<file path="config.mk">
export PLATFORM = ihp-sg13g2
export DESIGN_NAME = cache_arbiter_flat
export DESIGN_NICKNAME = d
export VERILOG_FILES = /design/src/rtl/cache_arbiter_if.sv /design/src/rtl/cache_arbiter.sv /design/src/flat_wrapper.sv
export SDC_FILE = /design/constraint.sdc
export NUM_CORES = 1
export LEC_CHECK = 0
export BUFFER_PORTS_ARGS = -buffer_cell sg13g2_buf_2
export CORE_AREA = 30 30 446 449
export DETAILED_ROUTE_END_ITERATION = 10
export DIE_AREA = 0 0 476 479
export GPL_ROUTABILITY_DRIVEN = 0
export MAX_ROUTING_LAYER = Metal4
export PLACE_DENSITY_LB_ADDON = 0.1
export SETUP_SLACK_MARGIN = 0.3
export SYNTH_ARGS = -nofsm -noshare
export SYNTH_HDL_FRONTEND = slang
export SYNTH_SLANG_ARGS = --single-unit
</file>
<file path="constraint.sdc">
create_clock -name clk -period 1.2 [get_ports clk]
set_input_delay 0.06 -clock clk [delete_from_list [all_inputs] [get_ports clk]]
set_output_delay 0.06 -clock clk [all_outputs]
set_load 0.01 [all_outputs]
</file>
<file path="src/rtl/cache_arbiter_if.sv">
// Bus bundle between the two L1 caches, the arbiter and physical memory.
// The arbiter connects through the slave modport; the cache and memory side
// uses the master modport.
interface cache_arbiter_if #(
    parameter int s_line = 256
);
    logic              i_read;
    logic [31:0]       i_addr;
    logic [s_line-1:0] i_rdata;
    logic              i_resp;

    logic              d_read;
    logic              d_write;
    logic [31:0]       d_addr;
    logic [s_line-1:0] d_wdata;
    logic [s_line-1:0] d_rdata;
    logic              d_resp;

    logic              pmem_read;
    logic              pmem_write;
    logic [31:0]       pmem_addr;
    logic [s_line-1:0] pmem_wdata;
    logic [s_line-1:0] pmem_rdata;
    logic              pmem_resp;

    modport slave (
        input  i_read, i_addr, d_read, d_write, d_addr, d_wdata,
               pmem_rdata, pmem_resp,
        output i_rdata, i_resp, d_rdata, d_resp,
               pmem_read, pmem_write, pmem_addr, pmem_wdata
    );

    modport master (
        output i_read, i_addr, d_read, d_write, d_addr, d_wdata,
               pmem_rdata, pmem_resp,
        input  i_rdata, i_resp, d_rdata, d_resp,
               pmem_read, pmem_write, pmem_addr, pmem_wdata
    );
endinterface

</file>
<file path="src/rtl/cache_arbiter.sv">
// Round-robin arbiter sharing one physical memory port between an
// instruction cache (read-only fills) and a data cache (fills and
// write-backs). One transaction is in flight at a time; memory commands are
// registered, completion strobes are combinational from pmem_resp.
module cache_arbiter #(
    parameter int s_line = 256
) (
    input  logic           clk,
    input  logic           reset,
    cache_arbiter_if.slave bus
);

    typedef enum logic [1:0] {
        IDLE    = 2'd0,
        SERVE_I = 2'd1,
        SERVE_D = 2'd2
    } state_t;

    state_t            r_state;
    state_t            w_state_nxt;
    logic              r_last_grant;      // 0 = I won the last tie, 1 = D
    logic              w_last_grant_nxt;
    logic              r_pmem_read;
    logic              w_pmem_read_nxt;
    logic              r_pmem_write;
    logic              w_pmem_write_nxt;
    logic [31:0]       r_pmem_addr;
    logic [31:0]       w_pmem_addr_nxt;
    logic [s_line-1:0] r_pmem_wdata;
    logic [s_line-1:0] w_pmem_wdata_nxt;

    logic              w_i_pend;
    logic              w_d_pend;
    logic              w_tie;
    logic              w_grant_d;

    assign w_i_pend  = bus.i_read;
    assign w_d_pend  = bus.d_read | bus.d_write;
    assign w_tie     = w_i_pend & w_d_pend;
    // On a tie D wins unless D won the previous tie.
    assign w_grant_d = w_d_pend & (~w_i_pend | ~r_last_grant);

    // Next-state and next memory command; everything holds unless changed.
    always_comb begin
        w_state_nxt      = r_state;
        w_last_grant_nxt = r_last_grant;
        w_pmem_read_nxt  = r_pmem_read;
        w_pmem_write_nxt = r_pmem_write;
        w_pmem_addr_nxt  = r_pmem_addr;
        w_pmem_wdata_nxt = r_pmem_wdata;
        case (r_state)
            IDLE: begin
                if (w_grant_d) begin
                    w_state_nxt      = SERVE_D;
                    w_pmem_addr_nxt  = bus.d_addr;
                    w_pmem_wdata_nxt = bus.d_wdata;
                    // A simultaneous read+write is treated as a write-back.
                    w_pmem_write_nxt = bus.d_write;
                    w_pmem_read_nxt  = ~bus.d_write;
                    if (w_tie) w_last_grant_nxt = 1'b1;
                end else if (w_i_pend) begin
                    w_state_nxt      = SERVE_I;
                    w_pmem_addr_nxt  = bus.i_addr;
                    w_pmem_read_nxt  = 1'b1;
                    w_pmem_write_nxt = 1'b0;
                    if (w_tie) w_last_grant_nxt = 1'b0;
                end
            end
            SERVE_I, SERVE_D: begin
                if (bus.pmem_resp) begin
                    w_state_nxt     = IDLE;
                    w_pmem_read_nxt  = 1'b0;
                    w_pmem_write_nxt = 1'b0;
                end
            end
            default: begin
                w_state_nxt      = IDLE;
                w_pmem_read_nxt  = 1'b0;
                w_pmem_write_nxt = 1'b0;
            end
        endcase
    end

    // State, grant history and registered memory command.
    always_ff @(posedge clk) begin
        if (reset) begin
            r_state      <= IDLE;
            r_last_grant <= 1'b0;
            r_pmem_read  <= 1'b0;
            r_pmem_write <= 1'b0;
            r_pmem_addr  <= '0;
            r_pmem_wdata <= '0;
        end else begin
            r_state      <= w_state_nxt;
            r_last_grant <= w_last_grant_nxt;
            r_pmem_read  <= w_pmem_read_nxt;
            r_pmem_write <= w_pmem_write_nxt;
            r_pmem_addr  <= w_pmem_addr_nxt;
            r_pmem_wdata <= w_pmem_wdata_nxt;
        end
    end

    assign bus.pmem_read  = r_pmem_read;
    assign bus.pmem_write = r_pmem_write;
    assign bus.pmem_addr  = r_pmem_addr;
    assign bus.pmem_wdata = r_pmem_wdata;

    // Fill data is a plain pass-through; the strobes alone qualify it.
    assign bus.i_rdata = bus.pmem_rdata;
    assign bus.d_rdata = bus.pmem_rdata;
    assign bus.i_resp  = ~reset & (r_state == SERVE_I) & bus.pmem_resp;
    assign bus.d_resp  = ~reset & (r_state == SERVE_D) & bus.pmem_resp;

endmodule

</file>
<file path="src/flat_wrapper.sv">
// flat-port wrapper written by rule: the top's interface ports become plain ports
module cache_arbiter_flat 
#(
    parameter int s_line = 256
)
  (clk, reset, bus_i_read, bus_i_addr, bus_d_read, bus_d_write, bus_d_addr, bus_d_wdata, bus_pmem_rdata, bus_pmem_resp, bus_i_rdata, bus_i_resp, bus_d_rdata, bus_d_resp, bus_pmem_read, bus_pmem_write, bus_pmem_addr, bus_pmem_wdata);
  cache_arbiter_if #(.s_line(s_line)) bus_i ();
  input  logic clk;
  input  logic reset;
  input wire logic [$bits(bus_i.i_read)-1:0] bus_i_read;
  input wire logic [$bits(bus_i.i_addr)-1:0] bus_i_addr;
  input wire logic [$bits(bus_i.d_read)-1:0] bus_d_read;
  input wire logic [$bits(bus_i.d_write)-1:0] bus_d_write;
  input wire logic [$bits(bus_i.d_addr)-1:0] bus_d_addr;
  input wire logic [$bits(bus_i.d_wdata)-1:0] bus_d_wdata;
  input wire logic [$bits(bus_i.pmem_rdata)-1:0] bus_pmem_rdata;
  input wire logic [$bits(bus_i.pmem_resp)-1:0] bus_pmem_resp;
  output wire logic [$bits(bus_i.i_rdata)-1:0] bus_i_rdata;
  output wire logic [$bits(bus_i.i_resp)-1:0] bus_i_resp;
  output wire logic [$bits(bus_i.d_rdata)-1:0] bus_d_rdata;
  output wire logic [$bits(bus_i.d_resp)-1:0] bus_d_resp;
  output wire logic [$bits(bus_i.pmem_read)-1:0] bus_pmem_read;
  output wire logic [$bits(bus_i.pmem_write)-1:0] bus_pmem_write;
  output wire logic [$bits(bus_i.pmem_addr)-1:0] bus_pmem_addr;
  output wire logic [$bits(bus_i.pmem_wdata)-1:0] bus_pmem_wdata;
  assign bus_i.i_read = bus_i_read;
  assign bus_i.i_addr = bus_i_addr;
  assign bus_i.d_read = bus_d_read;
  assign bus_i.d_write = bus_d_write;
  assign bus_i.d_addr = bus_d_addr;
  assign bus_i.d_wdata = bus_d_wdata;
  assign bus_i.pmem_rdata = bus_pmem_rdata;
  assign bus_i.pmem_resp = bus_pmem_resp;
  assign bus_i_rdata = bus_i.i_rdata;
  assign bus_i_resp = bus_i.i_resp;
  assign bus_d_rdata = bus_i.d_rdata;
  assign bus_d_resp = bus_i.d_resp;
  assign bus_pmem_read = bus_i.pmem_read;
  assign bus_pmem_write = bus_i.pmem_write;
  assign bus_pmem_addr = bus_i.pmem_addr;
  assign bus_pmem_wdata = bus_i.pmem_wdata;
  cache_arbiter #(.s_line(s_line)) u_core (.clk(clk), .reset(reset), .bus(bus_i));
endmodule
</file>
======== Word-level counts from Yosys, hierarchy flattened ========
Cells that the tools add are included.
storage, ports and cells
  flip-flop bits (word level) ............. 293
  input port bits ......................... 582
  output and inout bits ................... 804
  word-level logic and storage cells ...... 46
operators by class
  equality and inequality tests ........... 4
  muxes and demuxes ....................... 17
  bitwise operators ....................... 12
  reduce and logical (&&, ||, !) cells .... 7
operators with widths
  cell                                           number
  2-to-1 mux 32 bit                              2
  2-to-1 mux 1 bit                               9
  AND 1 bit                                      6
  2-to-1 mux 2 bit                               3
  AND reduction 2 bit                            3
  NOT 1 bit                                      4
  one-hot mux 1 bit (2 select lines)             2
  one-hot mux 2 bit (2 select lines)             1
  != test 3 x 2 -> 1 bit, second input constant  1
  AND reduction 3 bit                            1
  == test 2 x 1 -> 1 bit, second input constant  1
  == test 2 bit, second input constant           1
  logical NOT 2 bit                              1
  != test 2 bit, second input constant           1
  bitwise OR 1 bit                               2
  nonzero test 2 bit                             1
  OR reduction 2 bit                             1

======== Longest topological paths before layout ========
Gate-level depths: netlist (run 1).
  word-level depth ........................ 5
  mapped depth ............................ 8
  gate-level depth less buffers ........... 4

======== Worst setup path after synthesis (run 1) ========
Ideal clock, no wire load.
  path type ............................... register -> register
  from .................................... reg u_core.r_state[0]
  to ...................................... reg u_core.r_pmem_wdata[128] (netlist: u_core.bus.pmem_wdata[128])
  setup time .............................. 0.132 ns
  arrival ................................. 0.830 ns
  required time ........................... 1.068 ns
  path slack .............................. 0.238 ns
  stages on the path, launching flop included .. 9
  buffers on the path ..................... 4
  clock period less this slack ............ 0.962 ns
  path through ............................ dfrbpq_1 -> buf_8 -> nor2_2 -> nand3_1 -> buf_8 -> buf_16 -> buf_16 -> nand2_2 -> a21oi_2
between the ends
  cells in the longest elaborated chain, start to end .. 2
RTL lines
  element                        line                 RTL
  start: declaration             cache_arbiter.sv:19  state_t r_state;
  start signal: assignment       cache_arbiter.sv:94  r_state <= w_state_nxt;
  logical NOT 2 bit              cache_arbiter.sv:51  case (r_state)
  AND reduction 2 bit (no line)  -
  end signal: assignment         cache_arbiter.sv:99  r_pmem_wdata <= w_pmem_wdata_nxt;
  end: declaration               cache_arbiter.sv:29  logic [s_line-1:0] r_pmem_wdata;
No other way between the ends.
A chain may end at the register's enable or synchronous reset.

======== Worst setup path in the final report (run 1) ========
  from .................................... reg u_core.r_last_grant
  to ...................................... reg u_core.r_pmem_wdata[219] (netlist: u_core.bus.pmem_wdata[219])
between the ends
  cells in the longest elaborated chain, start to end .. 4
RTL lines
  element                        line                 RTL
  start: declaration             cache_arbiter.sv:21  logic r_last_grant;
  start signal: assignment       cache_arbiter.sv:95  r_last_grant <= w_last_grant_nxt;
  NOT 1 bit                      cache_arbiter.sv:41  assign w_grant_d = w_d_pend & (~w_i_pend | ~r_last_grant);
  bitwise OR 1 bit               cache_arbiter.sv:41
  AND 1 bit                      cache_arbiter.sv:41
  AND reduction 2 bit (no line)  -
No other way between the ends.

==> key figures, run 1 <==
Finish
  • Fillers: 11,900
  • Share of cells above drive strength 1: 0.545
  • Final Util: 0.255
  • Final Instance Count excl. Fillers: 2,736
  • Multi-input logic area: 0.0103 mm^2
  • Design area: 0.0441 mm^2
  • Reg area: 0.0144 mm^2
  • Fin nets: 3,313
  • Area delta synth->final: 45.2%

Power
  • Power Dens Cells: 722 mW/mm^2
  • Switch Pwr: 7.44 mW
  • Switching portion of total power: 0.234
  • Internal: 24.4 mW
  • Power share of the combinational group: 0.230
  • Clk pwr share: 0.296
  • Pwr Total: 31.8 mW
  • VDD IR max: 0.0117 V
  • LEAKAGE: 8400 nW
  • Flop pwr share: 0.474

Die
  • Height of the die: 479 um
  • Core footprint: 0.173 mm^2
  • Tapcell Cnt: 0
  • Row count: 110
  • Initial Utilization: 0.176
  • Ports: 1,386
  • Die Wd: 476 um
  • Die Footprint: 0.228 mm^2

Synth
  • Compound-Gate Fraction of Synth Area: 0.144
  • Post-Syn Area: 0.0304 mm^2
  • Yosys top cell area share: 0.473
  • Sequential fraction of the synthesis area: 0.473
  • Commonest cells post-synth: 546 x buf_1, 316 x nand2_1, 293 x dfrbpq_1
  • Area share of and/or/nand/nor cells after synthesis: 0.165
  • Synthesized flop and latch total: 293
  • Cell with the most instances after synthesis: buf_1
  • Dominant cell type by area after synthesis: dfrbpq_1
  • Distinct cells, synth: 26
  • Synth top area cells: dfrbpq_1 47%, buf_1 13%, a21oi_2 9.6%
  • Gate Count Post-Synth: 1,845
  • Xor/xnor cell area share of the yosys netlist: 0.000478
  • Largest family of logic cells by synthesized area: buffers and inverters
  • Mean post-synth cell area: 16.5 um^2
  • Synth warn: 1
  • Mux share of post-synthesis cell area: 0
  • Top FF cell, synth: dfrbpq_1

Clock tree
  • Max Root-Sink Buffers: 3
  • Clk Tree Root Cell: buf_16
  • Worst skew pair latency: 0.29 ns
  • Clock slew at reported path FFs: 0.03 ns
  • CTS tree: built
  • TritonCTS Buffers: 46
  • CTS sink cnt: 293
  • Hold buffer count at cts: 321
  • H-tree Lvls: 3

Timing
  • Max frequency: 895 MHz
  • Setup-failing EPs final: 0
  • Slew @ Worst Pin: 0.292 ns
  • Worst Skew: 0.0112 ns
  • Period utilization: 0.931
  • Slew Viols, Final: 0
  • Hold slack: -0.0344 ns
  • Relative slew slack: 0.884
  • Max-fanout violation count: 0
  • Period minus WS final: 1.12 ns
  • Final hold viol count: 1
  • Unrepaired setup endpoints after global routing: yes

Route
  • Initial DRC count: 506
  • Via-per-instance ratio: 5.24
  • Routed wire per std cell: 48.4 um
  • Drt total wl: 132,000 um
  • Pre-Repair DR Iteration Count: 4
  • DRT antenna net count: 0
  • Via count: 14,300
  • Residual DRC count: 0

Worst setup path
  • Worst setup startpoint: u_core.r_last_grant$_SDFFE_PP0P_
  • Data required, critical path: 1.35 ns
  • R2R depth: 8
  • Largest stage delay, worst path: 0.18 ns
  • Crit path kind: flop to flop
  • Crit-path most repeated cell: buf_16
  • R2R setup slack: 0.08 ns
  • Arrival time at the worst endpoint: 1.27 ns
  • Setup crit end kind: flop
  • Worst Setup EP: u_core.bus.pmem_wdata[219]$_SDFFE_PP0P_
  • Max FO, Critical Path: 8
  • Slowest-stage cell, CP: dfrbpq_1
  • R2r endpoint: u_core.bus.pmem_wdata[219]$_SDFFE_PP0P_
  • FF-to-FF Start: u_core.r_last_grant$_SDFFE_PP0P_
  • CP Cell Sequence: and2_2 -> nor4_2 -> buf_8 -> buf_16 -> buf_16 -> buf_1 -> nand2_2 -> a21oi_1
  • Setup crit start kind: flop

Placement
  • Inst Count DP: 2,334
  • Port Buffers: 617
  • Post-DP HPWL: 112,000 um
  • Dpl cell area: 0.0341 mm^2

GRT
  • GR Util Metal2: 0.147
  • Tot GR Track Use: 0.101
  • First-pass GRT wire length: 174,000 um
  • Grt total ovfl: 0
  • Grt Metal3 use: 0.127
  • Global routing usage on Metal4: 0.0212
  • Busiest grt layer: Metal2
  • Number of global-route vias before repair: 16,700
  • Largest net degree at the start of global routing: 9
  • Initial antenna violation count: 3

Worst hold path
  • Hold Crit Start: bus_d_wdata[111]
  • Worst min path class: input pin to flop

Outcome
  • Status: finished with violations
  • Violated checks: negative hold slack

Job
  • MaxCap Viol Count: 0
-- layer usage --
metal   share of wire  wire, um
Metal2           0.45     60100
Metal3           0.48     63400
Metal4          0.068      9000
Metal5              0         0
-- final cells by class --
class                   instances  area share
repair buffers               1165       0.341
flip-flops and latches        293       0.326
multi-input cells             930       0.234
clock buffers                  50      0.0509
tie cells                     293      0.0482
diodes                          3    0.000370
inverters                       2    0.000247
-- state kept, by name, summed over array words and instances, names as in the netlist --
register               count
u_core.bus.pmem_read       1
u_core.bus.pmem_wdata    256
u_core.r_last_grant        1
u_core.bus.pmem_addr      32
u_core.r_state             2
u_core.bus.pmem_write      1
-- worst min path at each step --
stage	to	slack [ns]	cells past startpoint
floorplan	u_core.bus.pmem_wdata[217]$_SDFFE_PP0P_	0.16	2
global placement	bus_d_rdata[107]	0.12	0
detailed placement	bus_d_rdata[107]	0.12	0
CTS	u_core.bus.pmem_wdata[111]$_SDFFE_PP0P_	-0.11	3
global route	u_core.bus.pmem_wdata[111]$_SDFFE_PP0P_	-0.1	3
finish	u_core.bus.pmem_wdata[111]$_SDFFE_PP0P_	-0.03	3
-- cell families (layout without fill, tap and decap cells) --
family	after synthesis	count (layout)
buffers and inverters	621	1217
DFF	293	293
xor gates and xnor gates	1	1
and+or+nand+nor	569	569
other	1	296
AOI/OAI and AO/OA	360	360
-- through the flow --
step,TNS (ns),hold slack (ns),setup WS (ns)
2_1_floorplan,0,0.159,0.238
3_3_place_gp,-0.120,0.120,-0.0436
3_5_place_dp,-0.124,0.120,-0.0218
4_1_cts,0,-0.108,0.0319
5_1_grt,0,-0.0957,0.000490
6_report,0,-0.0344,0.0828
-- power by group through the flow --
stage / Sequential (mW) / Combinational [mW] / Clock, mW
6_report: 15.1 / 7.32 / 9.42
3_5_place_dp: 15.2 / 5.52 / 0
2_1_floorplan: 15.3 / 4.11 / 0
3_3_place_gp: 15.2 / 5.54 / 0
5_1_grt: 15.2 / 7.98 / 10.1
4_1_cts: 15.1 / 6.95 / 9.68
-- cell usage in the layout, fill, tap and decap left out, drive strengths merged, types with 4 or more instances in the layout --
cell	synthesis	final
buf	619	894
nand2	546	546
a21oi	325	325
dlygate4sd3	0	321
tiehi	1	293
dfrbpq	293	293
o21ai	34	34
nor2	9	9
nand2b	4	4
-- critical path, delay by kind of cell (launching register included) --
kind	cells	cell delay, ns
flops	1	0.18
simple gates	3	0.29
compound gates	1	0.06
buf+inv	4	0.44
-- repair_timing --
action                                  4_1_cts  5_1_grt
setup buffers                                 9       19
resized for setup                           168      138
endpoints found under the setup margin      294      294
pin swaps                                    85       92
endpoints found under the hold margin       293        1
No activity file was read; power rests on OpenSTA's default activity.
==> run 2, diff against run 1 <==
Clock period 1.2 ns to 1.1 ns, I/O delays scaled along.
==> run 2 against run 1 <==
Net effect: power up 15%; via count down 0.76%; sequential share of layout area down 2.3 points; setup slack worse by 0.18 ns; clock power up 8%; the run ends with negative setup slack unresolved; largest power group unchanged; worst hold slack better by 0.085 ns; design area up 7.8%; final cell count up 1.9%; critical endpoint is now u_core.bus.pmem_addr[7]$_SDFFE_PP0P_; global-route usage down 0.63 points; register-to-register slack worse by 0.18 ns.
==> key figures, run 2 (synthesis results as in run 1) <==
Worst setup path
  • CP bufs+invs: 8
  • R2R depth: 12
  • Data required, critical path: 1.26 ns
  • Setup crit start kind: flop
  • Delay-heaviest family, CP: buffers and inverters
  • Slowest-stage cell, CP: dfrbpq_1
  • Max FO, Critical Path: 8
  • R2r endpoint: u_core.bus.pmem_addr[7]$_SDFFE_PP0P_
  • R2R setup slack: -0.1 ns
  • CP Cell Sequence: and2_2 -> buf_1 -> buf_1 -> buf_1 -> buf_1 -> buf_1 -> buf_2 -> nor2_2 -> buf_8 -> buf_16 -> nand2_2 -> a21oi_2
  • Crit path kind: flop to flop
  • Setup crit end kind: flop
  • FF-to-FF Start: u_core.r_last_grant$_SDFFE_PP0P_
  • Arrival time at the worst endpoint: 1.35 ns
  • Largest stage delay, worst path: 0.17 ns
  • Crit-path most repeated cell: buf_1

Die
  • Height of the die: 479 um
  • Core footprint: 0.173 mm^2
  • Die Wd: 476 um
  • Die Footprint: 0.228 mm^2
  • Row count: 110
  • Ports: 1,386
  • Initial Utilization: 0.176
  • Tapcell Cnt: 0

Finish
  • Final Util: 0.275
  • Max reg flops: 256
  • Design area: 0.0476 mm^2
  • Most frequent cells in the layout: 626 x buf_2, 510 x nand2_2, 320 x dlygate4sd3_1
  • Fin nets: 3,367
  • N_diodes: 0
  • Area delta synth->final: 56.6%
  • Most common cell after layout, fill and taps aside: buf_2
  • Share of cells above drive strength 1: 0.615
  • Final Instance Count excl. Fillers: 2,787

Worst hold path
  • Worst min path class: input pin to flop
  • Hold Crit Start: reset
  • WHS Path Cells: 2
  • Hold Path End: u_core.bus.pmem_wdata[141]$_SDFFE_PP0P_

Route
  • DRT antenna net count: 0
  • Routed wire per std cell: 44.6 um
  • Drt total wl: 124,000 um
  • Via-per-instance ratio: 5.10
  • Pre-Repair DR Iteration Count: 4
  • Via count: 14,200
  • Initial DRC count: 495
  • Residual DRC count: 0

Timing
  • Slew @ Worst Pin: 0.311 ns
  • Final worst setup slack: -0.0976 ns
  • Setup-failing EPs final: 201
  • Worst Skew: 0.00901 ns
  • Max frequency: 835 MHz
  • Relative slew slack: 0.876
  • Hold slack: 0.0510 ns
  • Setup Total Neg Slack: -7.03 ns
  • Period minus WS final: 1.20 ns
  • Unrepaired setup endpoints after global routing: yes
  • Slew Viols, Final: 0
  • Final hold viol count: 0
  • Max-fanout violation count: 0
  • Period utilization: 1.09

Power
  • LEAKAGE: 8280 nW
  • Switching portion of total power: 0.232
  • Clk pwr share: 0.280
  • Internal: 28.1 mW
  • Switch Pwr: 8.49 mW
  • VDD IR max: 0.0184 V
  • Power share of the combinational group: 0.270
  • Pwr Total: 36.6 mW
  • Flop pwr share: 0.450
  • Power Dens Cells: 770 mW/mm^2

Placement
  • Dpl cell area: 0.0349 mm^2
  • Port Buffers: 617
  • Setup WS pre-CTS: -0.834 ns
  • Inst Count DP: 2,358
  • Post-DP HPWL: 105,000 um

Clock tree
  • CTS tree: built
  • Clock slew at reported path FFs: 0.03 ns
  • Max Root-Sink Buffers: 3
  • H-tree Lvls: 3
  • Worst skew pair latency: 0.29 ns
  • CTS sink cnt: 293
  • TritonCTS Buffers: 46
  • Clk Tree Root Cell: buf_16

GRT
  • Tot GR Track Use: 0.0943
  • Largest net degree at the start of global routing: 9
  • First-pass GRT wire length: 165,000 um
  • Grt total ovfl: 0
  • Initial antenna violation count: 0
  • Number of global-route vias before repair: 16,600

Outcome
  • Violated checks: negative setup slack
  • Status: finished with violations

Job
  • MaxCap Viol Count: 0
## run 2: cell count changes in the layout (fill, tap and decap cells not counted), sizes merged
cell and change:
antennanp -3, buf +55, dlygate4sd3 -1
## run 2: power by group through the flow
stage	clock network [mW]	registers (mW)	logic, mW
after floorplan	0	16.7	4.51
after global placement	0	16.6	6.48
after detailed placement	0	16.6	6.46
after CTS	10.6	16.5	9.29
after global routing	11.0	16.6	10.6
final	10.2	16.5	9.88
## run 2: worst max-delay path by stage
stage / start / cells past startpoint / end
after global routing: u_core.r_last_grant$_SDFFE_PP0P_ / 10 / u_core.bus.pmem_wdata[179]$_SDFFE_PP0P_
after CTS: u_core.r_last_grant$_SDFFE_PP0P_ / 9 / u_core.bus.pmem_wdata[22]$_SDFFE_PP0P_
after global placement: u_core.r_last_grant$_SDFFE_PP0P_ / 7 / u_core.bus.pmem_wdata[236]$_SDFFE_PP0P_
after floorplan: u_core.r_state[0]$_SDFFE_PP0P_ / 8 / u_core.bus.pmem_wdata[128]$_SDFFE_PP0P_
after detailed placement: u_core.r_last_grant$_SDFFE_PP0P_ / 8 / u_core.bus.pmem_wdata[236]$_SDFFE_PP0P_
final: u_core.r_last_grant$_SDFFE_PP0P_ / 12 / u_core.bus.pmem_addr[7]$_SDFFE_PP0P_
## run 2: cell type report
cell class	instances	area (um^2)
fill	11700	125000
tie	293	2130
inverter	2	10.9
clock buffer	50	2250
sequential	293	14400
multi-input combinational	930	10900
timing repair buffer	1219	17800
## run 2: worst reg2reg max path, stage delays in order, from the launching register on
cell and delay, ns:
dfrbpq_1 0.17, and2_2 0.09, buf_1 0.07, buf_1 0.07
buf_1 0.07, buf_1 0.06, buf_1 0.06, buf_2 0.07
nor2_2 0.08, buf_8 0.13, buf_16 0.09, nand2_2 0.05
a21oi_2 0.07
## run 2: repair_timing
item / CTS / global route
endpoints found under the hold margin: 289 / 1
setup buffers: 33 / 26
resized for setup: 428 / 172
pin swaps: 209 / 77
hold buffers: 319 / 1
setup endpoints to repair: 304 / 325
## run 2: metal layers
metal / GRT usage / wire [um] / vias up
Metal1: - / - / 7224
Metal2: 0.146 / 59700 / 6698
Metal3: 0.121 / 60400 / 300
Metal4: 0.00917 / 4190 / 0
Metal5: - / 0 / -
==> run 3, diff against run 2 <==
Clock period 1.1 ns to 1.3 ns, I/O delays scaled along.
==> run 3 against run 2 <==
Net effect: the run now ends clean; first-iteration DRC count decreased by 8.1%; register-to-register slack improved by 0.24 ns; sequential power decreased by 16%; count of clock-buffer cells in the layout decreased by 1; die area unchanged; clock power decreased by 16%; worst hold slack improved by 0.040 ns; wire length about the same; utilization decreased by 0.63 points; clock skew decreased by 0.0042 ns; global-route usage decreased by 0.078 points; largest cell class unchanged.
==> key figures, run 3 (synthesis results as in run 1) <==
Outcome
  • Status: complete, no violations

Route
  • Residual DRC count: 0
  • DRT antenna net count: 0
  • WL Metal4: 2820 um
  • Via-per-instance ratio: 5.21
  • Pre-Repair DR Iteration Count: 4
  • Routed wire per std cell: 44.7 um
  • Initial DRC count: 455
  • Via count: 14,500
  • Metal2 Wirelength: 57,900 um
  • Routed wl Metal3: 63,700 um
  • Drt total wl: 124,000 um

Clock tree
  • TritonCTS Buffers: 46
  • Worst skew pair latency: 0.29 ns
  • Max Root-Sink Buffers: 3
  • CTS tree: built
  • H-tree Lvls: 3
  • Clk Tree Root Cell: buf_16
  • CTS sink cnt: 293
  • Clock slew at reported path FFs: 0.03 ns

Finish
  • Fin nets: 3,359
  • Area delta synth->final: 53.0%
  • Reg area: 0.0144 mm^2
  • Most frequent cells in the layout: 654 x buf_2, 494 x nand2_2, 323 x dlygate4sd3_1
  • Multi-input logic area: 0.0108 mm^2
  • Max reg flops: 256
  • Final Instance Count excl. Fillers: 2,781
  • Most common cell after layout, fill and taps aside: buf_2
  • Share of cells above drive strength 1: 0.591
  • Fillers: 11,700

GRT
  • Largest net degree at the start of global routing: 9
  • Grt total ovfl: 0
  • Initial antenna violation count: 1
  • Tot GR Track Use: 0.0935
  • First-pass GRT wire length: 164,000 um
  • Number of global-route vias before repair: 16,500

Timing
  • Hold slack: 0.0909 ns
  • Max frequency: 865 MHz
  • Unrepaired setup endpoints after global routing: yes
  • Setup-failing EPs final: 0
  • Final hold viol count: 0
  • Period minus WS final: 1.16 ns
  • Slew @ Worst Pin: 0.294 ns
  • Slew Viols, Final: 0
  • Relative slew slack: 0.883
  • Worst Skew: 0.00486 ns
  • Period utilization: 0.890
  • Max-fanout violation count: 0

Die
  • Core footprint: 0.173 mm^2
  • Initial Utilization: 0.176
  • Height of the die: 479 um
  • Die Footprint: 0.228 mm^2
  • Die Wd: 476 um
  • Row count: 110
  • Ports: 1,386
  • Tapcell Cnt: 0

Worst setup path
  • Setup crit end kind: flop
  • FF-to-FF Start: u_core.r_last_grant$_SDFFE_PP0P_
  • Setup crit start kind: flop
  • R2r endpoint: u_core.bus.pmem_wdata[222]$_SDFFE_PP0P_
  • R2R setup slack: 0.14 ns
  • R2R depth: 10
  • Data required, critical path: 1.46 ns
  • Arrival time at the worst endpoint: 1.31 ns
  • Crit path kind: flop to flop
  • Max FO, Critical Path: 8

Worst hold path
  • Worst min path class: input pin to flop
  • WHS Path Cells: 3
  • Hold Path End: u_core.bus.pmem_wdata[38]$_SDFFE_PP0P_
  • Hold Crit Start: reset

Placement
  • Port Buffers: 617
  • Post-DP HPWL: 106,000 um
  • Inst Count DP: 2,337

Power
  • Power Dens Cells: 653 mW/mm^2
  • Switching portion of total power: 0.231
  • Internal: 23.3 mW
  • Flop pwr share: 0.459
  • VDD IR max: 0.0185 V
  • LEAKAGE: 8310 nW
  • Switch Pwr: 7.01 mW
  • Clk pwr share: 0.283
  • Power share of the combinational group: 0.258

Job
  • MaxCap Viol Count: 0
## run 3: worst max-delay path, cell delays in order, from the launching register on
cell and delay, ns:
dfrbpq_2 0.18, and2_2 0.09, nor4_2 0.16, buf_2 0.12, buf_8 0.07, buf_2 0.07, buf_8 0.07, buf_16 0.07
buf_16 0.07, nand2_2 0.05, a21oi_2 0.06
## run 3: cell type report
cell class / count / area share
diodes: 1 / 0.000117
clock buffers: 49 / 0.0478
clock inverters: 2 / 0.000273
inverters: 2 / 0.000234
multi-input cells: 930 / 0.232
flip-flops and latches: 293 / 0.309
tie cells: 293 / 0.0458
repair buffers: 1211 / 0.365
## run 3: layer usage
metal | up-vias | part of all wire | global-route usage
Metal1 | 7215 | - | -
Metal2 | 6957 | 0.47 | 0.140
Metal3 | 318 | 0.51 | 0.127
Metal4 | 0 | 0.023 | 0.00541
Metal5 | - | 0 | -
## run 3: stage by stage
stage          instance area, um^2  setup TNS (ns)  utilization  total power [mW]  worst slack [ns]
2_1_floorplan                32500               0            -              17.8             0.338
3_3_place_gp                 34000          -0.655        0.197              19.1           -0.0536
3_5_place_dp                 34000          -0.323        0.197              19.0           -0.0282
4_1_cts                      43900               0        0.254              29.7             0.123
5_1_grt                      46500               0        0.269              31.7            0.0389
6_report                     46500               0        0.269              30.3             0.144
## run 3: worst max path at each step
| stage | start | end | slack, ns |
|---|---|---|---|
| after global routing | u_core.r_last_grant$_SDFFE_PP0P_ | u_core.bus.pmem_wdata[185]$_SDFFE_PP0P_ | 0.04 |
| final | u_core.r_last_grant$_SDFFE_PP0P_ | u_core.bus.pmem_wdata[222]$_SDFFE_PP0P_ | 0.14 |
| after CTS | u_core.r_last_grant$_SDFFE_PP0P_ | u_core.bus.pmem_wdata[145]$_SDFFE_PP0P_ | 0.12 |
| after detailed placement | u_core.r_state[1]$_SDFFE_PP0P_ | u_core.bus.pmem_addr[14]$_SDFFE_PP0P_ | -0.03 |
| after floorplan | u_core.r_state[0]$_SDFFE_PP0P_ | u_core.bus.pmem_wdata[128]$_SDFFE_PP0P_ | 0.34 |
| after global placement | u_core.r_state[1]$_SDFFE_PP0P_ | u_core.bus.pmem_addr[0]$_SDFFE_PP0P_ | -0.05 |
## run 3: power groups by stage
stage                     Combinational (mW)  Sequential, mW  Clock (mW)
after floorplan                         3.66            14.1           0
after global placement                  5.04            14.0           0
after detailed placement                5.01            14.0           0
after CTS                               6.90            13.9        8.85
after global routing                    8.43            14.0        9.22
final                                   7.83            13.9        8.59
## run 3: what timing repair did
action	CTS	global route
pin swaps	95	127
setup endpoints to repair	291	291
setup buffers	25	44
resized for setup	291	318
endpoints found under the hold margin	291	4
hold buffers	322	1
